`src/rtl/jtpopeye_dma_pkg.sv`:
```
// Shared types and constants for the Popeye object DMA initiator.
package jtpopeye_dma_pkg;

    localparam int unsigned PipeDepth = 2;
    localparam int unsigned AddrWidth = 10;

    typedef enum logic [2:0] {
        StIdle,
        StReq,
        StXfer,
        StDrain,
        StRel
    } state_e;

endpackage

```
`src/rtl/jtpopeye_dma_pipe.sv`:
```
// Two-stage address/valid delay line: RAM samples the address one tick after it is presented,
// and the returned byte is written to the object buffer one tick after that.
module jtpopeye_dma_pipe
    import jtpopeye_dma_pkg::*;
(
    input  logic                 clk,
    input  logic                 rst_n,
    input  logic                 cen_i,
    input  logic                 valid_i,
    input  logic [AddrWidth-1:0] addr_i,
    input  logic [7:0]           data_i,
    output logic [AddrWidth-1:0] obj_addr_o,
    output logic [7:0]           obj_data_o,
    output logic                 obj_we_o
);

    logic                 s1_valid_q, s1_valid_d;
    logic [AddrWidth-1:0] s1_addr_q, s1_addr_d;
    logic [AddrWidth-1:0] obj_addr_q, obj_addr_d;
    logic [7:0]           obj_data_q, obj_data_d;
    logic                 obj_we_q, obj_we_d;

    always_comb begin
        s1_valid_d = s1_valid_q;
        s1_addr_d  = s1_addr_q;
        obj_addr_d = obj_addr_q;
        obj_data_d = obj_data_q;
        // The strobe is rebuilt every clk so it stays one clk wide at any cen duty cycle.
        obj_we_d   = 1'b0;
        if (cen_i) begin
            s1_valid_d = valid_i;
            s1_addr_d  = addr_i;
            if (s1_valid_q) begin
                obj_addr_d = s1_addr_q;
                obj_data_d = data_i;
                obj_we_d   = 1'b1;
            end
        end
    end

    always_ff @(posedge clk or negedge rst_n) begin
        if (!rst_n) begin
            s1_valid_q <= 1'b0;
            s1_addr_q  <= '0;
            obj_addr_q <= '0;
            obj_data_q <= '0;
            obj_we_q   <= 1'b0;
        end else begin
            s1_valid_q <= s1_valid_d;
            s1_addr_q  <= s1_addr_d;
            obj_addr_q <= obj_addr_d;
            obj_data_q <= obj_data_d;
            obj_we_q   <= obj_we_d;
        end
    end

    assign obj_addr_o = obj_addr_q;
    assign obj_data_o = obj_data_q;
    assign obj_we_o   = obj_we_q;

endmodule

```
`src/rtl/jtpopeye_dma.sv`:
```
// Object DMA initiator: on each VB rising edge, request the Z80 bus and copy XFER_LEN bytes of
// the upper main RAM into the object buffer. Optional REQ abort: JTPOPEYE_DMA_TIMEOUT_EN.
module jtpopeye_dma
    import jtpopeye_dma_pkg::*;
#(
    parameter int unsigned XFER_LEN = 1024,
    parameter int unsigned TIMEOUT  = 4096
) (
    input  logic                 rst_n,
    input  logic                 clk,
    input  logic                 cpu_cen,
    input  logic                 VB,
    output logic                 busrq_n,
    input  logic                 busak_n,
    output logic                 dma_cs,
    output logic [AddrWidth-1:0] AD_DMA,
    input  logic [7:0]           DD_DMA,
    output logic [AddrWidth-1:0] obj_addr,
    output logic [7:0]           obj_data,
    output logic                 obj_we,
    output logic                 busy,
    output logic                 timeout
);

    localparam logic [AddrWidth-1:0] LastAddr  = AddrWidth'(XFER_LEN - 1);
    localparam logic [1:0]           DrainLast = 2'(PipeDepth - 1);

    state_e               state_q, state_d;
    logic                 vb_q, vb_d;
    logic                 busrq_q, busrq_d;
    logic                 dma_cs_q, dma_cs_d;
    logic [AddrWidth-1:0] addr_q, addr_d;
    logic [1:0]           drain_q, drain_d;

`ifdef JTPOPEYE_DMA_TIMEOUT_EN
    localparam int unsigned CntW = $clog2(TIMEOUT + 1);
    logic [CntW-1:0] cnt_q, cnt_d;
    logic            timeout_q, timeout_d;
`else
    logic unused_timeout_cfg;
    assign unused_timeout_cfg = ^TIMEOUT;
`endif

    always_comb begin
        state_d  = state_q;
        vb_d     = vb_q;
        busrq_d  = busrq_q;
        dma_cs_d = dma_cs_q;
        addr_d   = addr_q;
        drain_d  = drain_q;
`ifdef JTPOPEYE_DMA_TIMEOUT_EN
        cnt_d     = cnt_q;
        timeout_d = timeout_q;
`endif
        if (cpu_cen) begin
            vb_d = VB;
            unique case (state_q)
                StIdle: begin
                    if (VB && !vb_q) begin
                        state_d = StReq;
                        busrq_d = 1'b0;
`ifdef JTPOPEYE_DMA_TIMEOUT_EN
                        cnt_d   = '0;
`endif
                    end
                end
                StReq: begin
                    if (!busak_n) begin
                        state_d  = StXfer;
                        dma_cs_d = 1'b1;
                        addr_d   = '0;
`ifdef JTPOPEYE_DMA_TIMEOUT_EN
                        timeout_d = 1'b0;
                    end else if (cnt_q == CntW'(TIMEOUT - 1)) begin
                        state_d   = StIdle;
                        busrq_d   = 1'b1;
                        timeout_d = 1'b1;
                    end else begin
                        cnt_d = cnt_q + 1'b1;
`endif
                    end
                end
                StXfer: begin
                    if (addr_q == LastAddr) begin
                        state_d = StDrain;
                        drain_d = '0;
                    end else begin
                        addr_d = addr_q + 1'b1;
                    end
                end
                StDrain: begin
                    // Bus stays ours until the last in-flight byte has been captured.
                    if (drain_q == DrainLast) begin
                        state_d  = StRel;
                        dma_cs_d = 1'b0;
                        busrq_d  = 1'b1;
                    end else begin
                        drain_d = drain_q + 1'b1;
                    end
                end
                StRel: begin
                    if (busak_n) state_d = StIdle;
                end
                default: state_d = StIdle;
            endcase
        end
    end

    always_ff @(posedge clk or negedge rst_n) begin
        if (!rst_n) begin
            state_q  <= StIdle;
            vb_q     <= 1'b0;
            busrq_q  <= 1'b1;
            dma_cs_q <= 1'b0;
            addr_q   <= '0;
            drain_q  <= '0;
        end else begin
            state_q  <= state_d;
            vb_q     <= vb_d;
            busrq_q  <= busrq_d;
            dma_cs_q <= dma_cs_d;
            addr_q   <= addr_d;
            drain_q  <= drain_d;
        end
    end

`ifdef JTPOPEYE_DMA_TIMEOUT_EN
    always_ff @(posedge clk or negedge rst_n) begin
        if (!rst_n) begin
            cnt_q     <= '0;
            timeout_q <= 1'b0;
        end else begin
            cnt_q     <= cnt_d;
            timeout_q <= timeout_d;
        end
    end
    assign timeout = timeout_q;
`else
    assign timeout = 1'b0;
`endif

    jtpopeye_dma_pipe u_pipe (
        .clk        (clk),
        .rst_n      (rst_n),
        .cen_i      (cpu_cen),
        .valid_i    (state_q == StXfer),
        .addr_i     (addr_q),
        .data_i     (DD_DMA),
        .obj_addr_o (obj_addr),
        .obj_data_o (obj_data),
        .obj_we_o   (obj_we)
    );

    assign busrq_n = busrq_q;
    assign dma_cs  = dma_cs_q;
    assign AD_DMA  = addr_q;
    assign busy    = (state_q != StIdle);

endmodule

```
`config.mk`:
```
export PLATFORM = ihp-sg13g2
export DESIGN_NAME = jtpopeye_dma
export DESIGN_NICKNAME = d
export VERILOG_FILES = /design/src/rtl/jtpopeye_dma_pkg.sv /design/src/rtl/jtpopeye_dma_pipe.sv /design/src/rtl/jtpopeye_dma.sv
export SDC_FILE = /design/constraint.sdc
export NUM_CORES = 1
export LEC_CHECK = 0
export BUFFER_PORTS_ARGS = -buffer_cell sg13g2_buf_2
export CORE_ASPECT_RATIO = 1.25
export CORE_MARGIN = 24
export CORE_UTILIZATION = 50
export DETAILED_ROUTE_END_ITERATION = 12
export GPL_ROUTABILITY_DRIVEN = 0
export GPL_TIMING_DRIVEN = 0
export MAX_ROUTING_LAYER = Metal4
export PLACE_DENSITY = 0.8
export SLEW_MARGIN = 25
export SYNTH_ARGS = -nofsm -noshare
export SYNTH_HDL_FRONTEND = slang
export SYNTH_SLANG_ARGS = --single-unit
export TNS_END_PERCENT = 30
```
`constraint.sdc`:
```
create_clock -name clk -period 1.1 [get_ports clk]
set_input_delay 0.055 -clock clk [delete_from_list [all_inputs] [get_ports clk]]
set_output_delay 0.055 -clock clk [all_outputs]
set_load 0.005 [all_outputs]
```
==> reports/results.tsv, run 1 <==
metric	value	unit
outcome	finished with violations	
failing checks	setup timing	
critical path, cell by cell	nand2_2 -> nor4_2 -> a221oi_1 -> buf_4 -> buf_16 -> o21ai_1	
drt pass-1 iters	4	
Clock Skews	0.00665	ns
proportion of power drawn by the clock network	10.8	%
CP Capture Type	flip-flop	
post-route insts no fill	299	
Int Pwr	4680	uW
Initial Utilization	53.1	%
most frequent cells in the layout	buf_2 (51), dfrbpq_1 (41), buf_1 (39)	
final-report setup violation count	5	
syn avg cell area	20.7	um2
Sequential Power Share	58.7	%
Area growth syn-to-layout	27.6	%
CP Class	flip-flop to flip-flop	
Die ar.	0.0190	mm2
Via Count	1810	
unrepaired setup endpoints after global routing	true	
drt wl/cell	26.7	um
total CTS buffers	9	
core area	0.00758	mm2
worst-path maximum fanout	8	
dpl hpwl	5460	um
min-delay worst type	input pin to flip-flop	
R2R setup slack	-0.04	ns
first-pass GRT wire length	11000	um
final hold viol count	0	
Worst-path clk slew	0.05	ns
DRC Markers	0	
ant diodes	0	
number of synthesis warnings	1	
most common cell after layout, fill and taps aside	buf_2	
Final nets	314	
Synth Net Count	207	
Worst setup startpoint	AD_DMA[4]	
leak pwr	0.191	uW
combinational power share	30.5	%
startpoint class of the critical path	flip-flop	
Post-Route WL	8000	um
Die H	148	um
P per Cell Area	1180	mW/mm2
# H-tree levels	3	
Filler cells	347	
DRT iter0 DRCs	153	
share of layout cells above drive strength 1	32.4	%
GRT Total Usage	7.41	%
synthesized area	0.00402	mm2
crit path DAT	1.23	ns
post-synth cell types	33	
final worst path period share	104	%
FF-to-FF Start	AD_DMA[4]	
synthesized flop and latch total	48	
Clock Sinks	48	
minimum clock period	1.14	ns
Well Taps	0	
Worst-Skew Late Latency	0.23	ns
Chip Width	128	um
max_slew headroom	88.7	%
max-fanout violation count	0	
Peak VDD IR	0.00921	V
Sw Ratio	22.8	%
Critical Path Max Stage Delay	0.26	ns
placed insts	252	
fin worst setup slack	-0.0439	ns
Final ANT Viol Nets	0	
Mapped Cells	194	
Seq/Total Area, Yosys	58.5	%
origin of the worst min-delay path	cpu_cen	
fmax	0.874	GHz
io pins	46	
hold_ws	0.0131	ns
grt total ovfl	0	
Avg Vias per Cell	6.05	
critical path's slowest cell	dfrbpq_1	
Net Sw Power	1380	uW
port buffer count	43	
vias in the first global route	1663	
CTS Buffer Depth	2	
max cap viols	0	
clk root buf	buf_4	
antenna violations before repair	0	
Slew @ Worst Pin	0.283	ns
Crit path required time	1.19	ns
utilization after layout	67.7	%
largest net degree at the start of global routing	9	
CTS tree	built	
# rows	25	
Max Slew Vio Count	0	
timing repair:
item	CTS	global route
hold buffers	0	3
setup endpoints to repair	22	34
setup buffers	7	28
hold endpoints to repair	0	3
gates cloned	0	0
resized for setup	15	19
pin swaps	4	17
layer usage:
layer / GRT usage, % / vias to the layer above / routed length (um)
Metal1: - / 925 / -
Metal2: 14.4 / 837 / 4490
Metal3: 7.72 / 48 / 3260
Metal4: 0 / 0 / 246
Metal5: - / - / 0
per-stage QoR:
step	cell area, um2	power, uW	setup slack, ns	TNS (ns)
3_3_place_gp	4410	4980	0.0167	0
6_report	5130	6060	-0.0439	-0.100
3_5_place_dp	4520	5060	-0.275	-6.96
5_1_grt	5130	6380	-0.129	-0.701
4_1_cts	4740	5790	0.000230	0
2_1_floorplan	4020	4410	0.125	0
logic make-up after synthesis:
kind of cell	count (synthesis)	share of synthesized area, %
simple gates	53	13.1
flops	48	58.5
compound gates	36	8.97
mux	30	13.6
buf+inv	26	5.73
other cells	1	0.180
cell usage after synthesis:
| cell type | count | area, um2 |
|---|---|---|
| a221oi_1 | 2 | 29.0 |
| nand2_1 | 7 | 50.8 |
| inv_1 | 16 | 87.1 |
| tielo | 1 | 7.26 |
| nand2b_1 | 3 | 27.2 |
| and3_1 | 1 | 12.7 |
| nor4_1 | 2 | 21.8 |
| nand2b_2 | 2 | 29.0 |
| buf_8 | 2 | 47.2 |
| nor3_1 | 3 | 27.2 |
| a22oi_1 | 4 | 43.4 |
| or2_2 | 1 | 10.9 |
| buf_4 | 5 | 72.6 |
| or4_1 | 1 | 14.5 |
| or3_2 | 1 | 14.5 |
| nand3_1 | 6 | 54.4 |
| nand3b_1 | 4 | 50.8 |
| and2_1 | 3 | 27.2 |
| mux2_2 | 1 | 20.0 |
| nor2_1 | 7 | 50.8 |
| nor4_2 | 1 | 21.8 |
| nand4_1 | 3 | 32.7 |
| nor2_2 | 2 | 21.8 |
| or3_1 | 1 | 12.7 |
| a21oi_1 | 14 | 127 |
| dfrbpq_1 | 48 | 2350 |
| mux2_1 | 29 | 526 |
| a21oi_2 | 1 | 14.5 |
| nor2b_1 | 5 | 45.4 |
| a21o_1 | 3 | 38.1 |
| buf_2 | 1 | 9.07 |
| o21ai_1 | 12 | 109 |
| buf_1 | 2 | 14.5 |
worst max-delay path, delay by kind of cell (launching register included):
kind / cells / cell delay [ns]
AND/OR/NAND/NOR: 2 / 0.32
flip-flops: 1 / 0.26
buffers and inverters: 2 / 0.20
AO/OA/AOI/OAI: 2 / 0.23
flip-flops by register name (all words and copies together) (netlist names):
signal,flops
u_pipe.obj_we_o,1
vb_q,1
busrq_n,1
state_q,3
u_pipe.s1_addr_q,10
drain_q,2
u_pipe.s1_valid_q,1
dma_cs,1
u_pipe.obj_data_o,8
AD_DMA,10
u_pipe.obj_addr_o,10
path summary, 6_finish.rpt:
kind / to / cells after the start
setup reg to reg: AD_DMA[4] / 6
hold reg to reg: drain_q[1] / 2
setup / recovery: AD_DMA[4] / 6
min in group asynchronous: vb_q / 2
hold / removal: state_q[0] / 3
max in group asynchronous: u_pipe.obj_addr_o[7] / 5
layout make-up:
type / count / area [um2] / area share [%]
multi-input combinational: 119 / 1470 / 28.6
inverter: 16 / 88.9 / 1.73
sequential: 48 / 2360 / 46.1
clock buffer: 9 / 131 / 2.55
tie: 1 / 7.26 / 0.141
buffer: 10 / 143 / 2.79
timing repair buffer: 96 / 929 / 18.1
power groups by stage:
| stage | clock [uW] | sequential [uW] | combinational (uW) |
|---|---|---|---|
| after floorplan | 0 | 3540 | 871 |
| after global placement | 0 | 3570 | 1400 |
| after detailed placement | 0 | 3590 | 1470 |
| after CTS | 677 | 3580 | 1540 |
| after global routing | 747 | 3620 | 2020 |
| final | 657 | 3560 | 1850 |
Note: power is estimated with default switching activity, not from simulation.
==> run 2, diff against run 1 <==
--- a/config.mk
+++ b/config.mk
@@ -14,6 +14,7 @@
 export GPL_TIMING_DRIVEN = 0
 export MAX_ROUTING_LAYER = Metal4
 export PLACE_DENSITY = 0.8
+export SETUP_SLACK_MARGIN = 0.3
 export SLEW_MARGIN = 25
 export SYNTH_ARGS = -nofsm -noshare
 export SYNTH_HDL_FRONTEND = slang
==> run 2 against run 1 <==
Net effect: the run now ends clean; final cell count up 4.3%; core utilization increased by 4.3 points; register-to-register slack improved by 0.06 ns.
==> reports/results.tsv, run 2 (synthesis gave the netlist of run 1 again) <==
metric	value	unit	change
outcome	completed		
Die H	148	um	unchanged
port buffer count	43		unchanged
Sw Ratio	22.7	%	-0.12 points
leak pwr	0.182	uW	-5.1%
final worst path period share	98.7	%	-5.3 points
Crit path required time	1.21	ns	+0.02 ns
Int Pwr	4870	uW	+4.2%
io pins	46		unchanged
proportion of power drawn by the clock network	11.9	%	+1.1 points
Net Sw Power	1430	uW	+3.5%
final hold viol count	0		unchanged
Chip Width	128	um	unchanged
Worst-path clk slew	0.05	ns	about the same
worst-path maximum fanout	7		-1
share of layout cells above drive strength 1	34.9	%	+2.5 points
vias in the first global route	1866		+12%
Clock Sinks	48		unchanged
drt pass-1 iters	4		unchanged
grt total ovfl	0		unchanged
Initial Utilization	53.1	%	unchanged
Final Power	6300	uW	+4.0%
DRC Markers	0		unchanged
combinational power share	31.6	%	+1.1 points
dpl ws	-0.244	ns	+0.0311 ns
Die ar.	0.0190	mm2	unchanged
Metal4 WL	484	um	+97%
GRT Total Usage	8.24	%	+0.83 points
# H-tree levels	3		unchanged
Peak VDD IR	0.00756	V	-18%
final-report setup violation count	0		-5
Max Slew Vio Count	0		unchanged
most common cell after layout, fill and taps aside	buf_2		
fmax	0.921	GHz	+5.4%
unrepaired setup endpoints after global routing	true		
Worst-Skew Late Latency	0.23	ns	about the same
CP Class	flip-flop to flip-flop		
DRT iter0 DRCs	178		+16%
max cap viols	0		unchanged
Metal3 Wirelength	3300	um	+1.2%
ant diodes	0		unchanged
Metal2 wire length	4490	um	about the same
min-delay worst type	input pin to flip-flop		
Via Count	1871		+3.4%
Avg Vias per Cell	6.00		-0.94%
Slew @ Worst Pin	0.228	ns	-0.0547 ns
fin worst setup slack	0.0146	ns	+0.0585 ns
largest net degree at the start of global routing	9		unchanged
hold_ws	0.0194	ns	+0.00632 ns
first-pass GRT wire length	12300	um	+11%
Sequential Power Share	56.5	%	-2.2 points
placed insts	252		unchanged
startpoint class of the critical path	flip-flop		
max-fanout violation count	0		unchanged
dpl hpwl	5480	um	+0.37%
P per Cell Area	1150	mW/mm2	-2.2%
minimum clock period	1.09	ns	-0.0585 ns
core area	0.00758	mm2	unchanged
clk root buf	buf_4		
CTS tree	built		
CP Capture Type	flip-flop		
Well Taps	0		unchanged
total CTS buffers	9		unchanged
crit path DAT	1.19	ns	-0.04 ns
Filler cells	318		-8.4%
max_slew headroom	90.9	%	+2.2 points
drt wl/cell	26.5	um	-0.86%
post-route insts no fill	312		+4.3%
Final nets	320		+1.9%
# rows	25		unchanged
Post-Route WL	8270	um	+3.5%
most frequent cells in the layout	buf_2 (55), dfrbpq_1 (38), buf_1 (38)		
antenna violations before repair	0		unchanged
Clock Skews	0.00424	ns	-0.00241 ns
Area growth syn-to-layout	35.7	%	
Final ANT Viol Nets	0		unchanged
CTS Buffer Depth	2		unchanged
run 2: worst max-delay path, cell delays in order, from the launching register on:
cell      delay (ns)
dfrbpq_2        0.20
buf_8           0.08
buf_16          0.07
nand2b_2        0.13
buf_8           0.09
nor2_2          0.14
nand4_1         0.15
a22oi_1         0.10
run 2: timing repair:
| action | in CTS | in global routing |
|---|---|---|
| gates resized for setup | 29 | 24 |
| setup endpoints to repair | 45 | 57 |
| setup buffers | 31 | 5 |
| hold buffers | 0 | 8 |
| hold endpoints to repair | 0 | 8 |
| pin swaps | 12 | 14 |
run 2: final timing paths:
path	from	slack, ns	to	depth (start not counted)
max	state_q[0]	0.01	AD_DMA[6]	7
min	DD_DMA[1]	0.02	u_pipe.obj_data_o[1]	2
max reg2reg	state_q[0]	0.01	AD_DMA[6]	7
min reg2reg	drain_q[1]	0.27	drain_q[1]	2
max in group asynchronous	rst_n	0.35	u_pipe.obj_addr_o[4]	5
min in group asynchronous	rst_n	0.21	u_pipe.s1_addr_q[0]	2
run 2: layer usage:
metal | GRT usage, % | part of all wire (%) | vias to the layer above
Metal3 | 8.39 | 40 | 80
Metal5 | - | 0 | -
Metal1 | - | - | 946
Metal4 | 0.0732 | 5.8 | 0
Metal2 | 16.2 | 54 | 845
run 2: cell type report:
cell class / instances / area, um2 / share of cell area (%)
inverter: 16 / 88.9 / 1.63
buffer: 10 / 174 / 3.19
clock buffer: 16 / 181 / 3.32
timing repair buffer: 102 / 1170 / 21.5
tie: 1 / 7.26 / 0.133
sequential: 48 / 2370 / 43.4
multi-input combinational: 119 / 1460 / 26.8
run 2: power groups by stage:
| stage | clock [uW] | combinational [uW] | sequential (uW) |
|---|---|---|---|
| after floorplan | 0 | 872 | 3550 |
| after global placement | 0 | 1410 | 3590 |
| after detailed placement | 0 | 1470 | 3610 |
| after CTS | 774 | 1830 | 3550 |
| after global routing | 853 | 2160 | 3620 |
| final | 752 | 1990 | 3560 |
run 2: through the flow:
stage	area, um2	util, %	TNS, ns
2_1_floorplan	4030	-	0
5_1_grt	5460	72.0	-0.217
3_3_place_gp	4420	58.4	0
6_report	5460	72.0	0
4_1_cts	5140	67.9	0
3_5_place_dp	4530	59.8	-4.79
